### config.mk
export PLATFORM = asap7
export DESIGN_NAME = uart_tx_unit
export DESIGN_NICKNAME = d
export VERILOG_FILES = /design/src/rtl/uart_tx_unit.sv
export SDC_FILE = /design/constraint.sdc
export NUM_CORES = 1
export LEC_CHECK = 0
export BUFFER_PORTS_ARGS = -buffer_cell BUFx4_ASAP7_75t_R
export CORE_ASPECT_RATIO = 1.5
export CORE_MARGIN = 1
export CORE_UTILIZATION = 53
export CORNER = WC
export CTS_CLUSTER_SIZE = 16
export DETAILED_ROUTE_END_ITERATION = 7
export PLACE_DENSITY = 0.73
export REMOVE_ABC_BUFFERS = 1
export SLEW_MARGIN = 30
export SYNTH_ARGS = -nofsm -noshare
export SYNTH_HDL_FRONTEND = slang
export SYNTH_SLANG_ARGS = --single-unit
export TNS_END_PERCENT = 1
### constraint.sdc
# times in ps, capacitances in fF
create_clock -name clk -period 420 [get_ports clk]
set_input_delay 21 -clock clk [delete_from_list [all_inputs] [get_ports clk]]
set_output_delay 21 -clock clk [all_outputs]
set_load 1 [all_outputs]
### src/rtl/uart_tx_unit.sv
// uart_tx_unit: 8N1 UART serializer with a runtime 16x oversample divisor.
// Define UART_TX_PARITY_EN to insert an even-parity bit between data and stop.
module uart_tx_unit #(
  parameter int DBIT       = 8,
  parameter int SB_TICK    = 16,
  parameter int TIMER_BITS = 11
) (
  input  logic                  clk,
  input  logic                  reset,
  input  logic [TIMER_BITS-1:0] TIMER_FINAL_VALUE,
  input  logic                  tx_start,
  input  logic [DBIT-1:0]       din,
  output logic                  tx,
  output logic                  tx_busy,
  output logic                  tx_done_tick,
  output logic [2:0]            state_dbg
);

  // Handshake: tx_start is a request taken only when tx_busy is low (state IDLE);
  // a request while busy is dropped, never queued. tx_done_tick is a one-cycle
  // completion strobe issued on the edge tx_busy falls, usable as a FIFO pop.

  typedef enum logic [2:0] {
    IDLE   = 3'd0,
    START  = 3'd1,
    DATA   = 3'd2,
    STOP   = 3'd3
`ifdef UART_TX_PARITY_EN
    ,
    PARITY = 3'd4
`endif
  } state_t;

  localparam logic [4:0]            BIT_LAST  = 5'd15;
  localparam logic [4:0]            SB_LAST   = 5'(SB_TICK - 1);
  localparam logic [2:0]            DBIT_LAST = 3'(DBIT - 1);
  localparam logic [TIMER_BITS-1:0] TIMER_ONE = TIMER_BITS'(1);

  state_t                  state_q, state_d;
  logic [TIMER_BITS-1:0]   timer_q;
  logic [TIMER_BITS-1:0]   tfv_q, tfv_d;
  logic [4:0]              s_cnt_q, s_cnt_d;
  logic [2:0]              n_cnt_q, n_cnt_d;
  logic [DBIT-1:0]         shift_q, shift_d;
  logic [DBIT-1:0]         shift_nxt;
  logic                    tx_q, tx_d;
  logic                    busy_q, busy_d;
  logic                    done_q, done_d;
  logic                    s_tick;
`ifdef UART_TX_PARITY_EN
  logic                    parity_q, parity_d;
`endif

  assign s_tick    = (timer_q == tfv_q);
  assign shift_nxt = shift_q >> 1;

  // Baud timer idles at zero so it restarts cleanly on frame acceptance.
  always_ff @(posedge clk or posedge reset) begin
    if (reset) begin
      timer_q <= '0;
    end else if (state_q == IDLE || s_tick) begin
      timer_q <= '0;
    end else begin
      timer_q <= timer_q + TIMER_ONE;
    end
  end

  always_ff @(posedge clk or posedge reset) begin
    if (reset) begin
      state_q  <= IDLE;
      tfv_q    <= '0;
      s_cnt_q  <= '0;
      n_cnt_q  <= '0;
      shift_q  <= '0;
      tx_q     <= 1'b1;
      busy_q   <= 1'b0;
      done_q   <= 1'b0;
`ifdef UART_TX_PARITY_EN
      parity_q <= 1'b0;
`endif
    end else begin
      state_q  <= state_d;
      tfv_q    <= tfv_d;
      s_cnt_q  <= s_cnt_d;
      n_cnt_q  <= n_cnt_d;
      shift_q  <= shift_d;
      tx_q     <= tx_d;
      busy_q   <= busy_d;
      done_q   <= done_d;
`ifdef UART_TX_PARITY_EN
      parity_q <= parity_d;
`endif
    end
  end

  always_comb begin
    state_d  = state_q;
    tfv_d    = tfv_q;
    s_cnt_d  = s_cnt_q;
    n_cnt_d  = n_cnt_q;
    shift_d  = shift_q;
    tx_d     = tx_q;
    busy_d   = busy_q;
    done_d   = 1'b0;
`ifdef UART_TX_PARITY_EN
    parity_d = parity_q;
`endif
    unique case (state_q)
      IDLE: begin
        tx_d   = 1'b1;
        busy_d = 1'b0;
        if (tx_start) begin
          state_d  = START;
          tfv_d    = TIMER_FINAL_VALUE;
          shift_d  = din;
          s_cnt_d  = '0;
          n_cnt_d  = '0;
          tx_d     = 1'b0;
          busy_d   = 1'b1;
`ifdef UART_TX_PARITY_EN
          parity_d = ^din;
`endif
        end
      end
      START: begin
        if (s_tick) begin
          if (s_cnt_q == BIT_LAST) begin
            state_d = DATA;
            s_cnt_d = '0;
            tx_d    = shift_q[0];
          end else begin
            s_cnt_d = s_cnt_q + 5'd1;
          end
        end
      end
      DATA: begin
        if (s_tick) begin
          if (s_cnt_q == BIT_LAST) begin
            s_cnt_d = '0;
            shift_d = shift_nxt;
            if (n_cnt_q == DBIT_LAST) begin
`ifdef UART_TX_PARITY_EN
              state_d = PARITY;
              tx_d    = parity_q;
`else
              state_d = STOP;
              tx_d    = 1'b1;
`endif
            end else begin
              n_cnt_d = n_cnt_q + 3'd1;
              tx_d    = shift_nxt[0];
            end
          end else begin
            s_cnt_d = s_cnt_q + 5'd1;
          end
        end
      end
`ifdef UART_TX_PARITY_EN
      PARITY: begin
        if (s_tick) begin
          if (s_cnt_q == BIT_LAST) begin
            state_d = STOP;
            s_cnt_d = '0;
            tx_d    = 1'b1;
          end else begin
            s_cnt_d = s_cnt_q + 5'd1;
          end
        end
      end
`endif
      STOP: begin
        // Final stop tick: done pulse and busy drop land on the same edge.
        if (s_tick) begin
          if (s_cnt_q == SB_LAST) begin
            state_d = IDLE;
            s_cnt_d = '0;
            tx_d    = 1'b1;
            busy_d  = 1'b0;
            done_d  = 1'b1;
          end else begin
            s_cnt_d = s_cnt_q + 5'd1;
          end
        end
      end
      default: begin
        state_d = IDLE;
        tx_d    = 1'b1;
        busy_d  = 1'b0;
      end
    endcase
  end

  assign tx           = tx_q;
  assign tx_busy      = busy_q;
  assign tx_done_tick = done_q;
  assign state_dbg    = state_q;

endmodule

; ---- Word-level counts from Yosys, hierarchy flattened
; Cells that the tools add are included.
; Widths: inputs -> output; s select.
[op_classes]
n_addsub = 3
n_eq_ne = 16
mux = 39
n_bitwise = 1
n_reduce_logical = 13
[ops]
columns = op, n
row1 = $mux 3, 12
row2 = $mux 8, 3
row3 = $ne 2x2->1 const B, 9
row4 = $pmux 8 s2, 1
row5 = $mux 5, 3
row6 = $mux 1, 14
row7 = $pmux 3 s4, 1
row8 = $add 11x1->11 const B, 1
row9 = $eq 11x11->1, 1
row10 = $mux 11, 1
row11 = $pmux 5 s2, 1
row12 = $reduce_and 8->1, 1
row13 = $eq 3x2->1 const B, 2
row14 = $pmux 3 s2, 1
row15 = $reduce_and 3->1, 2
row16 = $reduce_and 6->1, 1
row17 = $add 5x1->5 const B, 1
row18 = $eq 5x4->1 const B, 1
row19 = $reduce_and 5->1, 1
row20 = $pmux 1 s4, 1
row21 = $reduce_and 4->1, 1
row22 = $reduce_bool 2->1, 2
row23 = $add 3x1->3 const B, 1
row24 = $eq 3x1->1 const B, 1
row25 = other kinds (9), 9
[word_totals]
regBits = 44
output_inout_bits = 6
wordCells = 81

; ---- Longest topological paths before layout
; Gate-level depths: netlist (run 1).
[depth]
ltp_word = 5
ltp_mapped = 9
depth_no_buf = 5

; ---- Worst setup path before layout (run 1)
; Ideal clock, no wire load.
[synth_timing]
path_kind = reg-to-reg
start = reg timer_q[2]
end = reg n_cnt_q[1]
setup_ps = 40.7
t_arrival_ps = 413.1
setup_slack_ps = -33.8
stages_incl_launch_ff = 8
n_path_buf = 2
synth_period_minus_slack_ps = 453.8
path_cell_list = DFFASRHQNx1 XOR2x2 OR4x1 OR3x1 BUFx6f BUFx3 OR3x1 AOI22x1
[synth_between]
elab_chain_len = 3
[synth_lines]
columns = element, line
row1 = start: declaration, 40  ; logic [TIMER_BITS-1:0] timer_q;
row2 = start signal: assignment, 64  ; timer_q <= timer_q + TIMER_ONE;
row3 = $eq 11x11->1, 54  ; assign s_tick = (timer_q == tfv_q);
row4 = $ne 2x2->1 (no source line), n/a
row5 = $reduce_and 5->1 (no source line), n/a
row6 = end signal: assignment, 85  ; n_cnt_q <= n_cnt_d;
row7 = end: declaration, 43  ; logic [2:0] n_cnt_q, n_cnt_d;
; No other way between the ends.
; A chain may end at the register's enable or synchronous reset.

; ---- Worst setup path in the final report (run 1)
[layout_timing]
start = reg timer_q[2]
end = reg timer_q[10]
[layout_between]
elab_chain_len = 3
elab_cells_between_ends = 4
[layout_lines]
columns = element, line
row1 = branches (longest 2 deep; another with $add 11x1->11), n/a
row2 = $mux 11 (*), 61  ; end else if (state_q == IDLE || s_tick) begin
; Every way passes the cells marked *.

==> run_results.csv, run 1 <==
group,metric,value,unit
pwr,netSwitchingFraction,31.3,%
setup_path,required,477,ps
hold_path,hold_path_depth,3,
synthesis,synthTopCellsByArea,"DFFASRHQNx1 47%, NAND2x1 5.8%, XOR2x2 5.5%",
synthesis,syn_area_per_cell,0.155,um^2
setup_path,crit_path_cell_trace,"BUFx3 > OR5x1 > OR4x1 > OR3x1 > XOR2x2 > AND2x2",
synthesis,ys_ff_latch,43,
pwr,combinationalPowerShare,43.5,%
placement,dpl.hpwl,531,um
die,die_h,11.9,um
placement,dp.cells,411,
synthesis,synthArstFlopShare,100,%
synthesis,yosysTopAreaCell,"DFFASRHQNx1",
pwr,powerDensity,5490,nW/um^2
synthesis,synth_top_area_share,46.7,%
setup_path,rr_endpoint,"timer_q[10]",
setup_path,critPathArrivalTime,497,ps
layout,stdcell_count,443,
synthesis,ys_seq_area_share,46.7,%
detailed_routing,dr.pass1.iters,3,
placement,globalplace.congestion,0.554,
die,row_count,36,
setup_path,reg2regPathDepth,6,
timing,fin_tns_setup,-94.4,ps
setup_path,slowest_stage,"DFFASRHQNx1",
detailed_routing,drtAntennaViolNets,0,
die,core_area,64.0,um^2
layout,multi_input_area,16.8,um^2
timing,period_needed,440,ps
timing,worst_pin_slew,126,ps
layout,seq_area,16.3,um^2
run_status,outcome,"complete, but fails checks",
layout,diodes,0,
die,start_util,54.5,%
global_route,grt_pass1_vias,2519,
timing,rsz0062_at_grt,"true",
clocking,clock_sinks,43,
global_route,grt_max_degree,30,
pwr,seq_power_share,41.7,%
clocking,clk_path_buf_depth,2,
flow_run,max-cap-violations,0,
setup_path,cp_top_family,"simple AND/OR/NAND/NOR gates",
detailed_routing,vias_per_cell,5.80,
clocking,cts_tree,"built",
hold_path,min_from,"TIMER_FINAL_VALUE[8]",
setup_path,cp.buffers_inverters,1,
synthesis,ys_warn_count,1,
detailed_routing,initialDrtViolationCount,32,
layout,layout-drive-gt1-share,45.6,%
setup_path,crit_type,"reg2reg",
hold_path,holdPathEnd,"tfv_q[8]",
pwr,ir_worst_vdd,2.17,mV
global_route,grt.overflow.total,0,
placement,pre_cts_ws,-19.3,ps
setup_path,slowest_delay,108,ps
timing,hold_viol,0,
pwr,internal_power,0.000178,W
clocking,htree_levels,2,
synthesis,synth_ff_type,"DFFASRHQNx1",
global_route,grt_pass1_wl,1120,um
run_status,violations,"setup timing",
synthesis,synth_cell_types,32,
layout,area.growth.synth_to_final,35.7,%
global_route,grt.total_usage,8.59,%
detailed_routing,wl_per_cell,1.53,um
setup_path,crit_fanout,2,
setup_path,ff2ff_setup_slack,-20,ps
layout,design_area,47.4,um^2
clocking,root_buffer,"BUFx2",
die,die_x,8.63,um
synthesis,syn_area,34.9,um^2
placement,placed_area,44.8,um^2
die,ios,28,
timing,setup_viol,9,
timing,timing.fmax,2270,MHz
timing,relSlewSlack,60.7,%
layout,nets,394,
die,design.die.area,103,um^2
synthesis,synth.most_common_cell,"DFFASRHQNx1",
timing,slew_viol_final,0,
layout,nFillCells,341,
timing,post-route-period-util,105,%
timing,fin_worst_skew,8.39,ps
setup_path,end_kind,"flip-flop",
detailed_routing,dr_total_vias,2569,
clocking,numCtsBuffers,5,
setup_path,r2r_start,"timer_q[2]",
placement,port_buffers,26,
hold_path,hold_class,"in2reg",
pwr,p_sw,0.0000816,W
pwr,clkPwrFrac,14.8,%
setup_path,worst_setup_path_start_kind,"flip-flop",
synthesis,syn_inst,226,
pwr,leakagePower,496,nW
synthesis,synth_common_cells,"43 x DFFASRHQNx1, 23 x NAND2x1, 15 x OR3x1",
clocking,clock_latency,79,ps
clocking,clkSlewWorstSetupHoldPaths,52,ps
timing,finalWorstSetupSlack,-20.0,ps
detailed_routing,drt_drc_violations_left,0,
detailed_routing,wl,676,um
[cells by family (layout without fill, tap and decap cells)]
logic type | after synthesis | after routing | share of synthesized area (%)
buffers and inverters | 26 | 129 | 5.14
flip-flops | 43 | 43 | 46.7
other | 2 | 44 | 0.251
AO/OA/AOI/OAI | 46 | 46 | 14.9
XOR/XNOR | 22 | 22 | 10.1
AND/OR/NAND/NOR | 87 | 87 | 22.8
[cells in the final DEF, fill, tap and decap left out]
cell type | synthesis | layout
OA21x2 | 13 | 13
XOR2x1 | 1 | 1
AOI22x1 | 8 | 8
OA31x2 | 1 | 1
AND4x2 | 0 | 2
NAND2x1 | 23 | 23
AO21x1 | 13 | 13
AND5x1 | 1 | 1
TIEHIx1 | 1 | 43
INVx2 | 1 | 2
AND3x1 | 13 | 13
AND4x1 | 4 | 2
XOR2x2 | 12 | 12
DFFASRHQNx1 | 43 | 43
AOI21x1 | 1 | 1
XNOR2x2 | 9 | 9
AO32x1 | 2 | 2
OAI21x1 | 4 | 4
TIELOx1 | 1 | 1
OA211x2 | 3 | 3
OR2x2 | 3 | 3
BUFx3 | 3 | 6
BUFx6f | 3 | 4
BUFx4f | 0 | 1
AND2x2 | 7 | 6
BUFx4 | 0 | 26
NOR2x1 | 11 | 11
NAND2x2 | 1 | 1
OR5x1 | 2 | 2
AOI221x1 | 1 | 1
BUFx2 | 7 | 79
NOR3x1 | 1 | 1
OR3x1 | 15 | 15
OR4x1 | 6 | 6
AND2x4 | 0 | 1
INVx1 | 12 | 11
[tightest hold or removal path: stages]
cell and delay, ps:
BUFx2 23, BUFx4 37, OA21x2 35
[metal layers]
metal / routed length [um] / vias up / GRT usage, %
M4: 30 / 26 / 1.49
M1: - / 1015 / -
M2: 224 / 1421 / 15.5
M3: 390 / 107 / 21.2
M7: 0 / - / 0
M6: 0 / 0 / 0
M5: 30 / 0 / 3.21
[per-stage QoR]
stage	hold WS (ps)	power [W]	utilization [%]
2_1_floorplan	13.6	0.000182	-
3_5_place_dp	54.2	0.000219	70.0
6_report	4.96	0.000260	74.0
4_1_cts	2.88	0.000260	73.5
3_3_place_gp	53.3	0.000217	70.0
5_1_grt	0.0701	0.000269	74.0
[layout make-up]
class	count	area share, %
tie cells	44	4.06
well taps	72	4.43
flip-flops and latches	43	34.4
inverters	13	1.26
clock buffers	6	0.923
multi-input cells	155	35.5
repair buffers	110	19.4
[power groups by stage]
stage          clock network (W)  registers [W]  logic (W)
6_report               0.0000385       0.000109   0.000113
5_1_grt                0.0000417       0.000110   0.000118
4_1_cts                0.0000395       0.000109   0.000111
3_5_place_dp                   0       0.000111   0.000108
3_3_place_gp                   0       0.000111   0.000106
2_1_floorplan                  0       0.000117  0.0000652
[sequential cells by signal, summed over array words and instances (netlist names)]
signal,count
n_cnt_q,3
s_cnt_q,5
shift_q,8
state_dbg,2
tfv_q,11
timer_q,11
tx,1
tx_busy,1
tx_done_tick,1
[worst max path at each step]
stage / startpoint / endpoint / slack [ps] / cells past startpoint
floorplan: state_dbg[1] / shift_q[7] / -170 / 5
global placement: timer_q[2] / timer_q[10] / -15 / 6
detailed placement: timer_q[2] / timer_q[10] / -19 / 6
CTS: timer_q[4] / state_dbg[1] / -18 / 6
global route: timer_q[0] / timer_q[10] / -28 / 6
finish: timer_q[2] / timer_q[10] / -20 / 6
[repair_timing]
item	in CTS	in global routing
endpoints found under the setup margin	22	28
setup buffers	0	1
pin swaps	7	14
gates resized for setup	5	3
endpoints found under the hold margin	36	2
hold buffers	23	2
(Power assumes the default switching activity.)
==> inputs of run 2 (changes only) <==
--- a/config.mk
+++ b/config.mk
@@ -7,7 +7,7 @@
 export LEC_CHECK = 0
 export BUFFER_PORTS_ARGS = -buffer_cell BUFx4_ASAP7_75t_R
 export CORE_ASPECT_RATIO = 1.5
-export CORE_MARGIN = 1
+export CORE_MARGIN = 0.5
 export CORE_UTILIZATION = 53
 export CORNER = WC
 export CTS_CLUSTER_SIZE = 16
==> run_results.csv, run 2 (synthesis results as in run 1) <==
group,metric,value,unit
setup_path,crit_type,"reg2reg",
die,start_util,55.0,%
clocking,clock_sinks,43,
setup_path,worst_setup_path_start_kind,"flip-flop",
hold_path,hold_class,"in2reg",
layout,diodes,0,
layout,nFillCells,334,
global_route,grt.overflow.total,0,
detailed_routing,dr.pass1.iters,3,
layout,fin_util,74.8,%
detailed_routing,wl_per_cell,1.42,um
die,design.die.area,83.4,um^2
layout,nets,394,
clocking,clk_path_buf_depth,2,
layout,seq_area,16.3,um^2
clocking,cts_tree,"built",
timing,slew_viol_final,0,
layout,area.growth.synth_to_final,36.0,%
pwr,leakagePower,491,nW
timing,post-route-period-util,105,%
setup_path,required,497,ps
global_route,grt_pass1_wl,1070,um
die,die_x,7.63,um
layout,top_regs,"tfv_q (11), timer_q (11), shift_q (8)",
timing,relSlewSlack,58.9,%
die,die_h,10.9,um
die,core_area,63.5,um^2
timing,fin_tns_setup,-279,ps
flow_run,max-cap-violations,0,
placement,dpl.hpwl,479,um
placement,port_buffers,26,
detailed_routing,drt_drc_violations_left,0,
timing,finalWorstSetupSlack,-21.2,ps
detailed_routing,initialDrtViolationCount,20,
clocking,clock_latency,81,ps
timing,hold_viol,0,
placement,globalplace.congestion,0.527,
layout,multi_input_area,16.8,um^2
clocking,numCtsBuffers,5,
layout,layout_common_cells,"81 x BUFx2, 43 x DFFASRHQNx1, 43 x TIEHIx1, 26 x BUFx4, 23 x NAND2x1",
setup_path,end_kind,"flip-flop",
pwr,powerDensity,5700,nW/um^2
global_route,grt.total_usage,9.98,%
setup_path,crit_fanout,8,
clocking,clkSlewWorstSetupHoldPaths,59,ps
timing,timing.fmax,2270,MHz
run_status,outcome,"complete, but fails checks",
die,row_count,36,
clocking,htree_levels,2,
detailed_routing,vias_per_cell,5.70,
die,ios,28,
timing,worst_pin_slew,131,ps
global_route,grt_max_degree,25,
detailed_routing,dr_total_vias,2538,
detailed_routing,wl,633,um
timing,setup_viol,22,
placement,placed_area,44.4,um^2
global_route,grt_pass1_vias,2531,
setup_path,critPathArrivalTime,518,ps
layout,design_area,47.5,um^2
detailed_routing,drtAntennaViolNets,0,
layout,final_common_cell,"BUFx2",
timing,rsz0062_at_grt,"true",
layout,layout-drive-gt1-share,45.8,%
run_status,violations,"setup timing",
pwr,ir_worst_vdd,2.07,mV
timing,period_needed,441,ps
timing,fin_worst_skew,10.2,ps
clocking,root_buffer,"BUFx2",
## run 2: cell count changes in the layout (fill, tap and decap cells not counted), sizes merged
cell	change
BUF	+2
## run 2: what timing repair did
| item | 4_1_cts | 5_1_grt |
|---|---|---|
| pin swaps | 12 | 0 |
| setup buffers | 0 | 0 |
| gates resized for setup | 2 | 0 |
| endpoints found under the setup margin | 27 | 27 |
| gates cloned | 0 | 0 |
| endpoints found under the hold margin | 38 | 10 |
| hold buffers | 22 | 10 |
## run 2: stage by stage
stage	setup slack [ps]	total power, W	instances	hold WS [ps]
3_3_place_gp	-18.7	0.000215	405	53.1
2_1_floorplan	-170	0.000182	255	13.6
4_1_cts	-20.0	0.000270	435	0.250
5_1_grt	-28.7	0.000279	445	0.435
3_5_place_dp	-22.2	0.000217	405	53.6
6_report	-21.2	0.000271	445	3.95
## run 2: power by group
| group | internal, W | switching, W |
|---|---|---|
| Clock | 0.0000238 | 0.0000281 |
| Sequential | 0.0000966 | 0.0000114 |
| Combinational | 0.0000684 | 0.0000418 |
| Total | 0.000189 | 0.0000812 |
## run 2: layout make-up
class	instances	area share (%)
multi-input cells	155	35.3
tie cells	44	4.05
well taps	72	4.42
clock buffers	8	1.66
repair buffers	110	19.0
flip-flops and latches	43	34.3
inverters	13	1.26
## run 2: worst max-delay path: stages (launching register included)
cell and delay [ps]:
DFFASRHQNx1 120, XOR2x2 50, OR4x1 56, OR3x2 74, BUFx3 46, OR4x1 63, AND3x1 29
## run 2: worst paths after layout
check	start	endpoint	slack (ps)	cells after the start
min	TIMER_FINAL_VALUE[4]	tfv_q[4]	4	3
min in group asynchronous	reset	tfv_q[8]	23	4
max reg2reg	timer_q[3]	s_cnt_q[4]	-21	6
max in group asynchronous	reset	tfv_q[9]	252	5
min reg2reg	shift_q[3]	shift_q[3]	83	1
max	timer_q[3]	s_cnt_q[4]	-21	6
## run 2: layer usage
metal | vias to the layer above | GRT usage, % | wire length, um
M4 | 24 | 2.17 | 43
M1 | 1018 | - | -
M5 | 0 | 2.37 | 16
M6 | 0 | 0 | 0
M2 | 1382 | 19.9 | 200
M7 | - | 0 | 0
M3 | 114 | 23.6 | 372
==> inputs of run 3 (changes only) <==
--- a/config.mk
+++ b/config.mk
@@ -6,7 +6,7 @@
 export NUM_CORES = 1
 export LEC_CHECK = 0
 export BUFFER_PORTS_ARGS = -buffer_cell BUFx4_ASAP7_75t_R
-export CORE_ASPECT_RATIO = 1.5
+export CAP_MARGIN = 20
 export CORE_MARGIN = 0.5
 export CORE_UTILIZATION = 53
 export CORNER = WC
@@ -14,7 +14,7 @@
 export DETAILED_ROUTE_END_ITERATION = 7
 export PLACE_DENSITY = 0.73
 export REMOVE_ABC_BUFFERS = 1
-export SLEW_MARGIN = 30
+export SLEW_MARGIN = 5
 export SYNTH_ARGS = -nofsm -noshare
 export SYNTH_HDL_FRONTEND = slang
 export SYNTH_SLANG_ARGS = --single-unit
==> run_results.csv, run 3 (synthesis results as in run 1) <==
group,metric,value,unit
global_route,grt_max_degree,24,
clocking,clkSlewWorstSetupHoldPaths,59,ps
setup_path,worst_setup_path_start_kind,"flip-flop",
run_status,violations,"setup timing",
clocking,numCtsBuffers,5,
layout,diodes,0,
detailed_routing,m4_length,48,um
timing,hold_viol,0,
detailed_routing,drtAntennaViolNets,0,
layout,area.growth.synth_to_final,37.7,%
timing,holdWs,8.86,ps
detailed_routing,topRoutingLayerUsed,"M5",
clocking,htree_levels,2,
clocking,root_buffer,"BUFx2",
global_route,grt_pass1_wl,1050,um
timing,post-route-period-util,106,%
flow_run,max-cap-violations,0,
pwr,ir_worst_vdd,1.83,mV
setup_path,critPathArrivalTime,503,ps
layout,layout_common_cells,"87 x BUFx2, 43 x DFFASRHQNx1, 43 x TIEHIx1, 26 x BUFx4, 23 x NAND2x1",
placement,globalplace.congestion,0.552,
timing,period_needed,447,ps
clocking,clock_latency,81,ps
detailed_routing,wl,621,um
layout,final_common_cell,"BUFx2",
die,die_x,9.12,um
detailed_routing,m2_length,221,um
setup_path,required,476,ps
detailed_routing,wl_per_cell,1.40,um
placement,port_buffers,26,
setup_path,cp_top_family,"simple AND/OR/NAND/NOR gates",
die,die_h,9.12,um
detailed_routing,dr_total_vias,2605,
run_status,outcome,"complete, but fails checks",
setup_path,cp.buffers_inverters,1,
timing,setup_viol,21,
die,row_count,29,
detailed_routing,drt_drc_violations_left,0,
setup_path,end_kind,"flip-flop",
pwr,total_power,0.000278,W
timing,fin_tns_setup,-236,ps
hold_path,hold_class,"in2reg",
global_route,grt.overflow.total,0,
timing,relSlewSlack,54.6,%
layout,top_regs,"tfv_q (11), timer_q (11), shift_q (8)",
layout,nFillCells,326,
clocking,clock_sinks,43,
timing,fin_worst_skew,8.72,ps
detailed_routing,m3_length,342,um
setup_path,crit_type,"reg2reg",
die,start_util,55.4,%
setup_path,slowest_stage,"DFFASRHQNx1",
setup_path,slowest_delay,108,ps
detailed_routing,initialDrtViolationCount,20,
die,core_area,63.0,um^2
die,design.die.area,83.1,um^2
pwr,powerDensity,5790,nW/um^2
setup_path,crit_fanout,2,
pwr,leakagePower,509,nW
timing,rsz0062_at_grt,"true",
layout,nets,405,
clocking,cts_tree,"built",
clocking,clk_path_buf_depth,2,
detailed_routing,dr.pass1.iters,4,
global_route,grt.total_usage,10.2,%
layout,layout-drive-gt1-share,47.1,%
timing,slew_viol_final,0,
global_route,grt_pass1_vias,2501,
placement,dpl.hpwl,467,um
timing,worst_pin_slew,145,ps
die,ios,28,
setup_path,crit_path_cell_trace,"BUFx3 > OR5x1 > OR4x1 > OR3x1 > XOR2x2 > AND2x2",
timing,timing.fmax,2240,MHz
detailed_routing,vias_per_cell,5.89,
timing,finalWorstSetupSlack,-27.1,ps
[run 3: changes by cell type in the layout (fill, tap and decap cells not counted), sizes merged]
cell	change
BUF	+10
INV	+1
[run 3: power breakdown]
group          internal, W  leakage [nW]  switching, W
registers        0.0000966           103     0.0000109
clock network    0.0000245          13.3     0.0000298
logic            0.0000733           393     0.0000425
total             0.000194           509     0.0000832
[run 3: worst reg2reg max path: cells and delay by family (launching register included)]
kind                   cells  stage delay (ps)
XOR/XNOR                   1               52
buffers and inverters      1               38
AND/OR/NAND/NOR            4              226
flip-flops                 1              108
[run 3: worst paths after layout]
path	startpoint	to	slack, ps	cells past startpoint
max	timer_q[4]	timer_q[10]	-27	6
min	din[6]	shift_q[6]	9	4
max reg2reg	timer_q[4]	timer_q[10]	-27	6
min reg2reg	shift_q[2]	shift_q[2]	82	1
max in group asynchronous	reset	timer_q[1]	252	5
min in group asynchronous	reset	shift_q[3]	26	4
[run 3: layout make-up]
| class | instances | area, um^2 | area share, % |
|---|---|---|---|
| multi-input combinational | 155 | 16.8 | 35.0 |
| tie | 44 | 1.92 | 4.00 |
| sequential | 43 | 16.3 | 33.9 |
| tap | 58 | 1.69 | 3.52 |
| inverter | 13 | 0.598 | 1.24 |
| timing repair buffer | 121 | 9.94 | 20.7 |
| clock inverter | 1 | 0.0729 | 0.152 |
| clock buffer | 7 | 0.744 | 1.55 |
[run 3: what timing repair did]
action | in CTS | in global routing
pin swaps | 20 | 9
hold endpoints to repair | 40 | 2
endpoints found under the setup margin | 22 | 30
hold buffers | 34 | 2
setup buffers | 4 | 0
resized for setup | 7 | 0
[run 3: metrics by stage]
| stage | worst slack, ps | instance area [um^2] | util (%) | std cells |
|---|---|---|---|---|
| floorplan | -170 | 35.5 | - | 255 |
| global placement | -18.9 | 44.2 | 70.1 | 394 |
| detailed placement | -21.2 | 44.2 | 70.1 | 394 |
| CTS | -27.1 | 47.9 | 76.1 | 440 |
| global route | -37.8 | 48.1 | 76.3 | 442 |
| finish | -27.1 | 48.1 | 76.3 | 442 |
[run 3: metal layers]
layer  up-vias  track usage [%]
M1        1040                -
M2        1411             22.6
M3         134             22.9
M4          20             2.06
M5           0             1.72
M6           0                0
M7           -                0
